<file path="src/rtl/gpio_irq_ctrl.sv">
// gpio_irq_ctrl
// Latches GPIO rising/falling edge pulses into pending registers under
// per-pin enables and drives one registered interrupt request to the CPU.
// The reported source is the highest-priority active pending bit.
//
// Optional feature macro: GPIO_IRQC_CLAIM_EN maps the CLAIM register at 0x14.
// Its read returns the current winner and clears that pending bit.
//
// Ports:
//   PCLK, PRESET             clock, asynchronous active-high reset
//   PADDR/PWRITE/PWDATA/     APB slave, zero wait states; PADDR[4:2] picks
//   PSTRB/PSEL/PENABLE       the register
//   PRDATA/PREADY/PSLVERR    APB response
//   irqsx_gpio_pedge/nedge   one-cycle edge pulses, one bit per pin
//   gpio_irq, gpio_irq_id    registered request and source {falling, pin}
module gpio_irq_ctrl #(
  parameter int ADDR_W = 32,
  parameter int DATA_W = 32,
  parameter int STRB_W = DATA_W / 8
) (
  input  logic              PCLK,
  input  logic              PRESET,
  input  logic [ADDR_W-1:0] PADDR,
  input  logic              PWRITE,
  input  logic [DATA_W-1:0] PWDATA,
  input  logic [STRB_W-1:0] PSTRB,
  input  logic              PSEL,
  input  logic              PENABLE,
  output logic [DATA_W-1:0] PRDATA,
  output logic              PREADY,
  output logic              PSLVERR,
  input  logic [15:0]       irqsx_gpio_pedge,
  input  logic [15:0]       irqsx_gpio_nedge,
  output logic              gpio_irq,
  output logic [4:0]        gpio_irq_id
);

  localparam logic [2:0] SEL_PEDGE_EN = 3'd0;
  localparam logic [2:0] SEL_NEDGE_EN = 3'd1;
  localparam logic [2:0] SEL_PEND_P   = 3'd2;
  localparam logic [2:0] SEL_PEND_N   = 3'd3;
  localparam logic [2:0] SEL_STATUS   = 3'd4;
  localparam logic [2:0] SEL_CLAIM    = 3'd5;

  logic [15:0] pedge_en_q, pedge_en_d;
  logic [15:0] nedge_en_q, nedge_en_d;
  logic [15:0] pend_p_q, pend_p_d;
  logic [15:0] pend_n_q, pend_n_d;
  logic        irq_q, irq_d;
  logic [4:0]  irq_id_q, irq_id_d;

  logic [2:0]  reg_sel;
  logic        wr_acc;
  logic        rd_acc;
  logic        mapped;
  logic [15:0] wmask;
  logic [15:0] wbits;
  logic [15:0] act_p, act_n;
  logic        arb_valid;
  logic [4:0]  arb_id;
  logic [15:0] claim_clr_p, claim_clr_n;
  logic [15:0] clr_p, clr_n;
  logic        unused_ok;

  assign reg_sel = PADDR[4:2];
  assign wr_acc  = PSEL & PENABLE & PWRITE;
  assign rd_acc  = PSEL & PENABLE & ~PWRITE;
  assign wmask   = {{8{PSTRB[1]}}, {8{PSTRB[0]}}};
  assign wbits   = PWDATA[15:0] & wmask;

  assign unused_ok = ^{PADDR[ADDR_W-1:5], PADDR[1:0], PSTRB[STRB_W-1:2],
                       PWDATA[DATA_W-1:16]};

  assign act_p = pend_p_q & pedge_en_q;
  assign act_n = pend_n_q & nedge_en_q;

  // Scan from lowest priority upwards so the last hit (lowest pin) wins;
  // within a pin the rising check comes last so it overrides falling.
  always_comb begin
    arb_valid = 1'b0;
    arb_id    = 5'd0;
    for (int i = 15; i >= 0; i--) begin
      if (act_n[i]) begin
        arb_valid = 1'b1;
        arb_id    = {1'b1, 4'(i)};
      end
      if (act_p[i]) begin
        arb_valid = 1'b1;
        arb_id    = {1'b0, 4'(i)};
      end
    end
  end

`ifdef GPIO_IRQC_CLAIM_EN
  logic claim_hit;
  assign claim_hit   = rd_acc & (reg_sel == SEL_CLAIM) & arb_valid;
  assign claim_clr_p = (claim_hit & ~arb_id[4]) ? (16'h0001 << arb_id[3:0]) : 16'h0000;
  assign claim_clr_n = (claim_hit &  arb_id[4]) ? (16'h0001 << arb_id[3:0]) : 16'h0000;
  assign mapped      = (reg_sel <= SEL_CLAIM);
`else
  assign claim_clr_p = 16'h0000;
  assign claim_clr_n = 16'h0000;
  assign mapped      = (reg_sel <= SEL_STATUS);
`endif

  always_comb begin
    pedge_en_d = pedge_en_q;
    nedge_en_d = nedge_en_q;
    clr_p      = claim_clr_p;
    clr_n      = claim_clr_n;
    if (wr_acc) begin
      case (reg_sel)
        SEL_PEDGE_EN: pedge_en_d = (pedge_en_q & ~wmask) | wbits;
        SEL_NEDGE_EN: nedge_en_d = (nedge_en_q & ~wmask) | wbits;
        SEL_PEND_P:   clr_p      = clr_p | wbits;
        SEL_PEND_N:   clr_n      = clr_n | wbits;
        default: ;
      endcase
    end
    // New edges are OR-ed in after the clear so a same-cycle set survives.
    pend_p_d = (pend_p_q & ~clr_p) | (irqsx_gpio_pedge & pedge_en_q);
    pend_n_d = (pend_n_q & ~clr_n) | (irqsx_gpio_nedge & nedge_en_q);
    irq_d    = arb_valid;
    irq_id_d = arb_id;
  end

  always_ff @(posedge PCLK or posedge PRESET) begin
    if (PRESET) begin
      pedge_en_q <= 16'h0000;
      nedge_en_q <= 16'h0000;
      pend_p_q   <= 16'h0000;
      pend_n_q   <= 16'h0000;
      irq_q      <= 1'b0;
      irq_id_q   <= 5'd0;
    end else begin
      pedge_en_q <= pedge_en_d;
      nedge_en_q <= nedge_en_d;
      pend_p_q   <= pend_p_d;
      pend_n_q   <= pend_n_d;
      irq_q      <= irq_d;
      irq_id_q   <= irq_id_d;
    end
  end

  always_comb begin
    PRDATA = '0;
    if (PSEL) begin
      case (reg_sel)
        SEL_PEDGE_EN: PRDATA[15:0] = pedge_en_q;
        SEL_NEDGE_EN: PRDATA[15:0] = nedge_en_q;
        SEL_PEND_P:   PRDATA[15:0] = pend_p_q;
        SEL_PEND_N:   PRDATA[15:0] = pend_n_q;
        SEL_STATUS: begin
          PRDATA[31]  = irq_q;
          PRDATA[4:0] = irq_id_q;
        end
`ifdef GPIO_IRQC_CLAIM_EN
        SEL_CLAIM: begin
          PRDATA[31]  = arb_valid;
          PRDATA[4:0] = arb_id;
        end
`endif
        default: ;
      endcase
    end
  end

  assign PREADY      = 1'b1;
  assign PSLVERR     = PSEL & PENABLE & ~mapped;
  assign gpio_irq    = irq_q;
  assign gpio_irq_id = irq_id_q;

endmodule
</file>
<file path="config.mk">
export PLATFORM = ihp-sg13g2
export DESIGN_NAME = gpio_irq_ctrl
export DESIGN_NICKNAME = d
export VERILOG_FILES = /design/src/rtl/gpio_irq_ctrl.sv
export SDC_FILE = /design/constraint.sdc
export NUM_CORES = 1
export LEC_CHECK = 0
export ABC_AREA = 1
export BUFFER_PORTS_ARGS = -buffer_cell sg13g2_buf_4
export CORE_MARGIN = 24
export CORE_UTILIZATION = 35
export DETAILED_ROUTE_END_ITERATION = 8
export GPL_ROUTABILITY_DRIVEN = 0
export SYNTH_ARGS = -nofsm -noshare
export SYNTH_HDL_FRONTEND = slang
export SYNTH_SLANG_ARGS = --single-unit
export TNS_END_PERCENT = 5
</file>
<file path="constraint.sdc">
create_clock -name PCLK -period 1.5 [get_ports PCLK]
set_input_delay 0.075 -clock PCLK [delete_from_list [all_inputs] [get_ports PCLK]]
set_output_delay 0.075 -clock PCLK [all_outputs]
set_load 0.01 [all_outputs]
</file>
==> metrics.log, run 1 <==
INFO  metric highest_clock_rate = about 630 MHz
INFO  metric synth_seq_area_share = 0.493
INFO  metric finalHoldViolCount = 0
INFO  metric drt-vias-per-instance = 5.74
INFO  metric largest_net_degree_at_the_start_of_global_routing = 17
INFO  metric timing.final.ws_setup = -0.0793 ns
INFO  metric synth_top_cell_area_share = 0.493
INFO  metric finish.cell_count_without_fillers = ~700
INFO  metric postSynthAreaPerCell = 13.9 um2
INFO  metric grt_overflow = 0
INFO  metric clock-root-buffer = sg13g2_buf_8
INFO  metric fp.dieW = 189 um
INFO  metric drv_cap = 0
INFO  metric design.final.nets = 794
INFO  metric detailed_place.area = 8460 um2
INFO  metric wire_length_of_the_first_global_routing_pass = 27.8 mm
INFO  metric tritoncts_clock_tree = built
INFO  metric initial_drc_count = 176
INFO  metric chipHeight = 189 um
INFO  metric cts.sink_count = 70
INFO  metric yosys-top-cells-count = 152 x sg13g2_nand2_1, 73 x sg13g2_o21ai_1, 70 x sg13g2_dfrbpq_1
INFO  metric post_synthesis_cell_area = slightly below 7000 um2
INFO  metric critical_path_class = reg -> reg
INFO  metric number_of_max_fanout_violations_in_the_final_report = 1
INFO  metric ys_seq_elements = 70
INFO  metric power.net_switching = between 1.5 and 2 mW
INFO  metric num_vias = 4003
INFO  metric antennaDiodeCount = 0
INFO  metric tapcell.inserted = 0
INFO  metric core_util_final = 0.525
INFO  metric minimum_clock_period = about 1.6 ns
INFO  metric ctsLongestPathBuffers = 2
INFO  metric finalSetupViolCount = 1
INFO  metric p_sw_frac = 0.226
INFO  metric synth.most_common_cell = sg13g2_nand2_1
INFO  metric worst_path_most_repeated_cell = sg13g2_nand2_2
INFO  metric standard_cell_row_count = 36
INFO  metric final.period_utilization = 1.05
INFO  metric placeable_core_region = between 15000 and 20000 um2
INFO  metric layout-area-overhead-vs-synth = 44.4%
INFO  metric grt_pass1_vias = 4121
INFO  metric initial_core_util = 0.364
INFO  metric cts_buffers = 17
INFO  metric per_cell_routed_wire_length = ~26 um
INFO  metric power_density = 665 nW/um2
INFO  metric dominantRegCellSynth = sg13g2_dfrbpq_1
INFO  metric run_status = finished, violations left
INFO  metric insertion_delay = 0.30 ns
INFO  metric failed_checks = max-fanout violations, negative setup slack
INFO  metric cp_max_fo = 2
INFO  metric final.setup_skew = roughly 0.007 ns
INFO  metric timing.critical_path.required = roughly 1.7 ns
INFO  metric dr.pass1.iters = 4
INFO  metric place.port_buffers = 81
INFO  metric netlist_top_cells_area = sg13g2_dfrbpq_1 49%, sg13g2_nand2_1 16%, sg13g2_o21ai_1 9.5%
INFO  metric cts_max_level = 4
INFO  metric synth.yosys.warnings = 1
INFO  metric rsz0062_at_grt = true
INFO  metric share_seq_of_total_power = 0.483
INFO  metric design_area = 10100 um2
INFO  metric fin_worst_hold_slack = 0.0334 ns
INFO  metric ys_types = 19
INFO  metric critical_path.slowest_cell = sg13g2_dfrbpq_2
INFO  metric ios = roughly 150
INFO  metric internal_power = 5.17 mW
INFO  metric slew_violations = 0
INFO  metric place_inst = 622
INFO  metric worst-endpoint-arrival = 1.75 ns
INFO  metric crit_path_end_kind = flip-flop
INFO  metric postCtsSetupBuffers = 0
INFO  metric peakVddDrop = 0.0181 V
INFO  metric relSlewSlack = 0.892
INFO  metric clk_transition_reported_paths = 0.03 ns
INFO  metric power_frac_clock = 0.344
INFO  metric synth.largest_area_cell = sg13g2_dfrbpq_1
INFO  metric postSynthCellCount = 499
INFO  metric dp.final_hpwl = about 14 mm
INFO  metric preCtsSetupSlack = -0.0727 ns
INFO  metric worstHoldPathType = in -> async
INFO  metric groute.usage.overall = 0.0691
INFO  metric combinational_power_share = 0.173
INFO  metric tightest_slew = approximately 0.27 ns
INFO  metric setup.worst_path.start_class = flip-flop
INFO  metric grt_antenna_before_repair = 0
INFO  metric remaining_drc_errors = 0
INFO  metric drt_total_wl = 18.0 mm
INFO  metric timing.critical_path.slowest_cell_delay = 0.19 ns
INFO  metric fraction_of_layout_instances_using_a_drive_strength_above_1 = 0.225
INFO  metric route.antenna.remaining_nets = 0
INFO  metric p_leak = 649 nW
INFO  metric die_area = 35700 um2
==> logic make-up after synthesis <==
logic type	synth area share
AND/OR/NAND/NOR	0.262
flip-flops	0.493
AO/OA/AOI/OAI	0.177
other	0.00209
buffers and inverters	0.0657
==> registers in the layout, indices dropped and copies added, names as in the netlist <==
register / count
gpio_irq: 1
pend_p_q: 16
gpio_irq_id: 5
pend_n_q: 16
nedge_en_q: 16
pedge_en_q: 16
==> path summary, 6_finish.rpt <==
path	startpoint	depth (start not counted)	end	slack [ns]
worst max-delay path	nedge_en_q[15]	32	gpio_irq_id[4]	-0.08
worst min-delay path	PRESET	2	nedge_en_q[11]	0.03
worst max register to register	nedge_en_q[15]	32	gpio_irq_id[4]	-0.08
worst min register to register	pend_n_q[3]	2	pend_n_q[3]	0.30
max in group asynchronous	PRESET	4	gpio_irq_id[0]	0.98
min in group PCLK	PSTRB[1]	4	pedge_en_q[15]	0.15
==> layout make-up <==
cell class                 count  area (um2)
multi-input combinational    353        3060
inverter                      45         249
fill                        1090        9090
tie                           16         116
clock buffer                  17         749
sequential                    70        3430
timing repair buffer         186        2390
clock inverter                10        54.4
==> cells in the final DEF (no fill, tap or decap), types with 2 or more instances in the layout <==
master	n
sg13g2_buf_16	16
sg13g2_o21ai_1	73
sg13g2_dfrbpq_1	68
sg13g2_dfrbpq_2	2
sg13g2_nand2_2	47
sg13g2_inv_2	2
sg13g2_nor2_1	17
sg13g2_nand2_1	152
sg13g2_nand3_1	2
sg13g2_a22oi_1	28
sg13g2_buf_4	82
sg13g2_dlygate4sd3_1	48
sg13g2_buf_1	50
sg13g2_nor2b_1	4
sg13g2_buf_2	6
sg13g2_inv_1	53
sg13g2_a221oi_1	3
sg13g2_a21oi_1	23
sg13g2_tielo	15
==> worst max-delay path: cells and delay by family (launching register included) <==
| kind | cells | cell delay, ns |
|---|---|---|
| simple gates | 30 | 1.15 |
| buf+inv | 1 | 0.03 |
| compound gates | 1 | 0.05 |
| flops | 1 | 0.19 |
==> through the flow <==
step | total power, mW | setup TNS, ns
6_report | 6.68 | -0.0793
5_1_grt | 6.95 | -0.143
4_1_cts | 6.69 | -0.0873
3_5_place_dp | 4.31 | -0.0727
3_3_place_gp | 4.28 | -0.0566
2_1_floorplan | 3.85 | -0.000999
==> power groups by stage <==
| stage | clock network [mW] | logic, mW | registers (mW) |
|---|---|---|---|
| 3_5_place_dp | 0 | 1.07 | 3.24 |
| 2_1_floorplan | 0 | 0.658 | 3.19 |
| 5_1_grt | 2.39 | 1.29 | 3.26 |
| 6_report | 2.29 | 1.16 | 3.23 |
| 3_3_place_gp | 0 | 1.05 | 3.23 |
| 4_1_cts | 2.31 | 1.16 | 3.22 |
==> repair_timing <==
item,CTS,global route
endpoints found under the hold margin,64,0
hold buffers,48,0
pin swaps,1,0
resized for setup,1,1
setup endpoints to repair,1,1
==> per-layer routing <==
layer | GRT usage | share of wire | up-vias | routed length [um]
Metal1 | - | - | 2039 | -
Metal2 | 0.170 | 0.51 | 1858 | 9130
Metal3 | 0.112 | 0.45 | 106 | 8160
Metal4 | 0.000371 | 0.038 | 0 | 674
Metal5 | 0 | 0 | - | 0
No activity file was read; power rests on OpenSTA's default activity.
==> inputs of run 2 (changes only) <==
- PLACE_DENSITY: not set -> 0.58
==> metrics.log, run 2 (same netlist as run 1, synthesis figures left out) <==
INFO  metric run_status = finished, violations left
INFO  metric failed_checks = max-fanout violations, negative setup slack
INFO  metric tightest_slew = just over 0.3 ns
INFO  metric placeable_core_region = about 19000 um2
INFO  metric per_cell_routed_wire_length = 26.4 um
INFO  metric timing.critical_path.required = between 1.5 and 2 ns
INFO  metric highest_clock_rate = 623 MHz
INFO  metric crit_path_end_kind = flip-flop
INFO  metric reg2regPathDepth = 32
INFO  metric worstHoldPathType = in -> async
INFO  metric grt_antenna_before_repair = 0
INFO  metric wire_length_of_the_first_global_routing_pass = 29.1 mm
INFO  metric detailed_place.area = 8480 um2
INFO  metric rsz0062_at_grt = true
INFO  metric ios = 145
INFO  metric number_of_max_fanout_violations_in_the_final_report = 1
INFO  metric relSlewSlack = 0.879
INFO  metric finish.cell_count_without_fillers = 703
INFO  metric dp.final_hpwl = 14.5 mm
INFO  metric finalHoldViolCount = 0
INFO  metric groute.usage.overall = 0.0722
INFO  metric final.setup_skew = 0.00791 ns
INFO  metric drv_cap = 0
INFO  metric design.final.nets = 800
INFO  metric final.setup.tns = -0.105 ns
INFO  metric reg2reg_from = nedge_en_q[15]
INFO  metric tapcell.inserted = 0
INFO  metric preCtsSetupSlack = -0.0946 ns
INFO  metric critical_path.slowest_cell = sg13g2_dfrbpq_2
INFO  metric worst_path_most_repeated_cell = sg13g2_nand2_2
INFO  metric ctsLongestPathBuffers = 2
INFO  metric register_area = 3430 um2
INFO  metric tritoncts_clock_tree = built
INFO  metric global_route.usage.metal3 = 0.118
INFO  metric fp.dieW = 189 um
INFO  metric antennaDiodeCount = 0
INFO  metric drt_total_wl = about 19 mm
INFO  metric footprint_of_the_multi_input_gates = 3060 um2
INFO  metric place_inst = 626
INFO  metric chipHeight = 189 um
INFO  metric slew_violations = 0
INFO  metric mostFrequentLayoutCell = sg13g2_nand2_1
INFO  metric grt_most_used_layer = Metal2
INFO  metric setup.worst_path.start_class = flip-flop
INFO  metric standard_cell_row_count = 36
INFO  metric most-common-layout-cells = 152 x sg13g2_nand2_1, 81 x sg13g2_buf_4, 73 x sg13g2_o21ai_1, 68 x sg13g2_dfrbpq_1, 56 x sg13g2_buf_1
INFO  metric fillCellCount = 1093
INFO  metric clock-root-buffer = sg13g2_buf_8
INFO  metric grt_overflow = 0
INFO  metric die_area = 35700 um2
INFO  metric drt-vias-per-instance = 5.60
INFO  metric reg2reg_setup_slack = -0.10 ns
INFO  metric fraction_of_layout_instances_using_a_drive_strength_above_1 = 0.223
INFO  metric grtUsagemetal4 = 0
INFO  metric final.period_utilization = 1.07
INFO  metric insertion_delay = ~0.30 ns
INFO  metric power_density = about 660 nW/um2
INFO  metric design_area = a little over 10000 um2
INFO  metric layout-area-overhead-vs-synth = 45.0%
INFO  metric route.antenna.remaining_nets = 0
INFO  metric crit-reg2reg-capture = gpio_irq_id[4]
INFO  metric timing.final.ws_setup = -0.105 ns
INFO  metric largest_net_degree_at_the_start_of_global_routing = 17
INFO  metric cp_max_fo = 2
INFO  metric num_vias = 3940
INFO  metric minimum_clock_period = around 1.6 ns
INFO  metric core_util_final = 0.527
INFO  metric worst-endpoint-arrival = 1.78 ns
INFO  metric finalSetupViolCount = 1
INFO  metric clk_transition_reported_paths = 0.03 ns
INFO  metric cts_max_level = 4
INFO  metric timing.critical_path.slowest_cell_delay = 0.19 ns
INFO  metric remaining_drc_errors = 0
INFO  metric initial_core_util = 0.364
INFO  metric cts.sink_count = 70
INFO  metric p_leak = 645 nW
INFO  metric dr.pass1.iters = 4
INFO  metric metal2_usage = 0.178
INFO  metric cts_buffers = 17
INFO  metric critical_path_class = reg -> reg
INFO  metric peakVddDrop = 0.0123 V
INFO  metric initial_drc_count = between 200 and 250
INFO  metric grt_pass1_vias = approximately 4200
INFO  metric place.port_buffers = 81
run 2: critical path: cells and delay by family (launching register included):
family                 cells  cell delay, ns
and+or+nand+nor           30            1.18
DFF                        1            0.19
AOI/OAI and AO/OA          1            0.05
buffers and inverters      1            0.03
run 2: metrics by stage:
stage          hold slack, ns  total power [mW]
6_report               0.0309              6.69
3_3_place_gp            0.242              4.30
4_1_cts                0.0207              6.71
2_1_floorplan           0.178              3.85
3_5_place_dp            0.245              4.33
5_1_grt                0.0275              6.99
run 2: worst max-delay path by stage:
stage | start | end | depth (start not counted)
CTS | pend_n_q[15] | gpio_irq_id[4] | 32
floorplan | nedge_en_q[15] | gpio_irq_id[4] | 32
detailed placement | pend_n_q[15] | gpio_irq_id[4] | 32
global route | nedge_en_q[15] | gpio_irq_id[4] | 32
global placement | pend_n_q[15] | gpio_irq_id[4] | 32
finish | nedge_en_q[15] | gpio_irq_id[4] | 32
run 2: area by class of cell:
type	count	area share
multi-input combinational	353	0.303
sequential	70	0.340
clock inverter	10	0.00540
inverter	45	0.0246
tie	16	0.0115
clock buffer	17	0.0743
timing repair buffer	192	0.241
run 2: power breakdown:
part / total (mW) / switching [mW] / internal [mW]
registers: 3.22 / 0.219 / 3.00
clock network: 2.29 / 0.674 / 1.61
logic: 1.18 / 0.615 / 0.561
run 2: metal layers:
metal / wire length, um / part of all wire / up-vias
Metal4: 354 / 0.019 / 0
Metal2: 9750 / 0.53 / 1817
Metal5: 0 / 0 / -
Metal3: 8450 / 0.46 / 63
Metal1: - / - / 2060
run 2: timing repair:
| item | CTS | global route |
|---|---|---|
| resized for setup | 0 | 2 |
| setup endpoints to repair | 1 | 1 |
| hold buffers | 48 | 0 |
| pin swaps | 0 | 1 |
| endpoints found under the hold margin | 64 | 0 |
| setup buffers | 1 | 1 |
==> inputs of run 3 (changes only) <==
- PLACE_DENSITY: 0.58 -> 0.56
- clock period: 1.5 -> 1.9 ns (I/O delays scaled with it)
==> metrics.log, run 3 (same netlist as run 1, synthesis figures left out) <==
INFO  metric crit_path_end_kind = flip-flop
INFO  metric cts.sink_count = 70
INFO  metric worst-endpoint-arrival = 1.85 ns
INFO  metric minimum_clock_period = 1.67 ns
INFO  metric layout-area-overhead-vs-synth = 41.1%
INFO  metric critical_path.slowest_cell = sg13g2_dfrbpq_1
INFO  metric ctsLongestPathBuffers = 2
INFO  metric grt_antenna_before_repair = 0
INFO  metric placeable_core_region = 19100 um2
INFO  metric dr.pass1.iters = 4
INFO  metric route.antenna.remaining_nets = 0
INFO  metric fin_worst_hold_slack = 0.00831 ns
INFO  metric grt_pass1_vias = 4001
INFO  metric routed_length_on_metal2 = 9.39 mm
INFO  metric rsz0062_at_grt = false
INFO  metric finalSetupViolCount = 0
INFO  metric drt_total_wl = 17.8 mm
INFO  metric final.period_utilization = 0.880
INFO  metric setup.worst_path.start_class = flip-flop
INFO  metric die_area = 35700 um2
INFO  metric number_of_max_fanout_violations_in_the_final_report = 1
INFO  metric clock-root-buffer = sg13g2_buf_8
INFO  metric groute.usage.overall = 0.0679
INFO  metric top_layer = Metal4
INFO  metric initial_drc_count = 145
INFO  metric place.port_buffers = 81
INFO  metric p_leak = approximately 660 nW
INFO  metric final.setup.tns = 0 ns
INFO  metric timing.final.ws_setup = 0.228 ns
INFO  metric cts_max_level = 4
INFO  metric power_density = 533 nW/um2
INFO  metric worstHoldPathType = in -> reg
INFO  metric power.net_switching = ~1.2 mW
INFO  metric cp_max_fo = 4
INFO  metric insertion_delay = roughly 0.29 ns
INFO  metric critical_path.startpoint = nedge_en_q[15]
INFO  metric startpoint_of_the_tightest_hold_check_path = PWDATA[10]
INFO  metric preCtsSetupSlack = 0.232 ns
INFO  metric tritoncts_clock_tree = built
INFO  metric peakVddDrop = around 0.0085 V
INFO  metric postCtsSetupBuffers = 0
INFO  metric routed-wl-metal4 = 387 um
INFO  metric power_frac_clock = 0.344
INFO  metric internal_power = 4.06 mW
INFO  metric drt-vias-per-instance = 5.64
INFO  metric most-common-layout-cells = 152 x sg13g2_nand2_1, 82 x sg13g2_buf_4, 73 x sg13g2_o21ai_1, 70 x sg13g2_dfrbpq_1, 54 x sg13g2_inv_1
INFO  metric mostFrequentLayoutCell = sg13g2_nand2_1
INFO  metric initial_core_util = 0.364
INFO  metric cts_buffers = 17
INFO  metric antennaDiodeCount = 0
INFO  metric worst_path_most_repeated_cell = sg13g2_nand2_2
INFO  metric timing.critical_path.required = 2.07 ns
INFO  metric metal3WireLength = 7.97 mm
INFO  metric finalHoldViolCount = 0
INFO  metric fraction_of_layout_instances_using_a_drive_strength_above_1 = 0.225
INFO  metric design.final.nets = 769
INFO  metric p_sw_frac = 0.225
INFO  metric grt_overflow = 0
INFO  metric tightest_slew = 0.439 ns
INFO  metric highest_clock_rate = 598 MHz
INFO  metric slew_violations = 0
INFO  metric num_vias = 3792
INFO  metric dp.final_hpwl = approximately 14 mm
INFO  metric failed_checks = max-fanout violations
INFO  metric ios = 145
INFO  metric wire_length_of_the_first_global_routing_pass = 27.4 mm
INFO  metric chipHeight = 189 um
INFO  metric combinational_power_share = 0.166
INFO  metric critical_path_class = reg -> reg
INFO  metric tapcell.inserted = 0
INFO  metric relSlewSlack = 0.825
INFO  metric share_seq_of_total_power = 0.490
INFO  metric drv_cap = 0
INFO  metric standard_cell_row_count = 36
INFO  metric clk_transition_reported_paths = 0.03 ns
INFO  metric run_status = finished, violations left
INFO  metric remaining_drc_errors = 0
INFO  metric fp.dieW = 189 um
INFO  metric per_cell_routed_wire_length = 26.4 um
INFO  metric timing.critical_path.slowest_cell_delay = around 0.22 ns
INFO  metric cts_repair_resize_count = 0
INFO  metric largest_net_degree_at_the_start_of_global_routing = 17
INFO  metric final.setup_skew = 0.00720 ns
INFO  metric reg2reg_from = nedge_en_q[15]
run 3: timing repair:
| action | in CTS | in global routing |
|---|---|---|
| endpoints found under the setup margin | 0 | 0 |
| hold endpoints to repair | 52 | 0 |
| hold buffers | 44 | 0 |
run 3: layer usage:
layer,GRT usage,vias up
Metal5,0,-
Metal1,-,1989
Metal3,0.111,63
Metal2,0.167,1740
Metal4,0,0
run 3: power by group through the flow:
stage          logic (mW)  clock network, mW  registers (mW)
4_1_cts             0.876               1.82            2.56
3_5_place_dp        0.815                  0            2.57
6_report            0.869               1.80            2.56
3_3_place_gp        0.802                  0            2.57
2_1_floorplan       0.520                  0            2.53
5_1_grt             0.977               1.89            2.59
run 3: per-stage QoR:
stage,utilization,instances,area (um2),total power [mW]
6_report,0.513,672,9820,5.24
5_1_grt,0.513,672,9820,5.45
4_1_cts,0.513,672,9820,5.26
3_5_place_dp,0.434,601,8300,3.39
3_3_place_gp,0.434,601,8300,3.37
2_1_floorplan,-,513,7060,3.05
run 3: area by class of cell:
type,count,area [um2]
Clock inverter,10,54.4
Clock buffer,17,749
Multi-Input combinational cell,353,3060
Sequential cell,70,3430
Tie cell,16,116
Inverter,45,247
Timing Repair Buffer,161,2170
Fill cell,1093,9320
run 3: worst max-delay path: cells and delay by family (launching register included):
kind            cells  cell delay [ns]
flops               1             0.22
compound gates      1             0.05
simple gates       30             1.22
buf+inv             1             0.04
run 3: worst paths after layout:
check	cells past startpoint	end	slack, ns
setup / recovery	32	gpio_irq_id[4]	0.23
setup reg to reg	32	gpio_irq_id[4]	0.23
hold / removal	3	pedge_en_q[10]	0.008
max in group asynchronous	4	pend_p_q[4]	1.32
hold reg to reg	2	pedge_en_q[2]	0.30
min in group asynchronous	2	pedge_en_q[10]	0.09
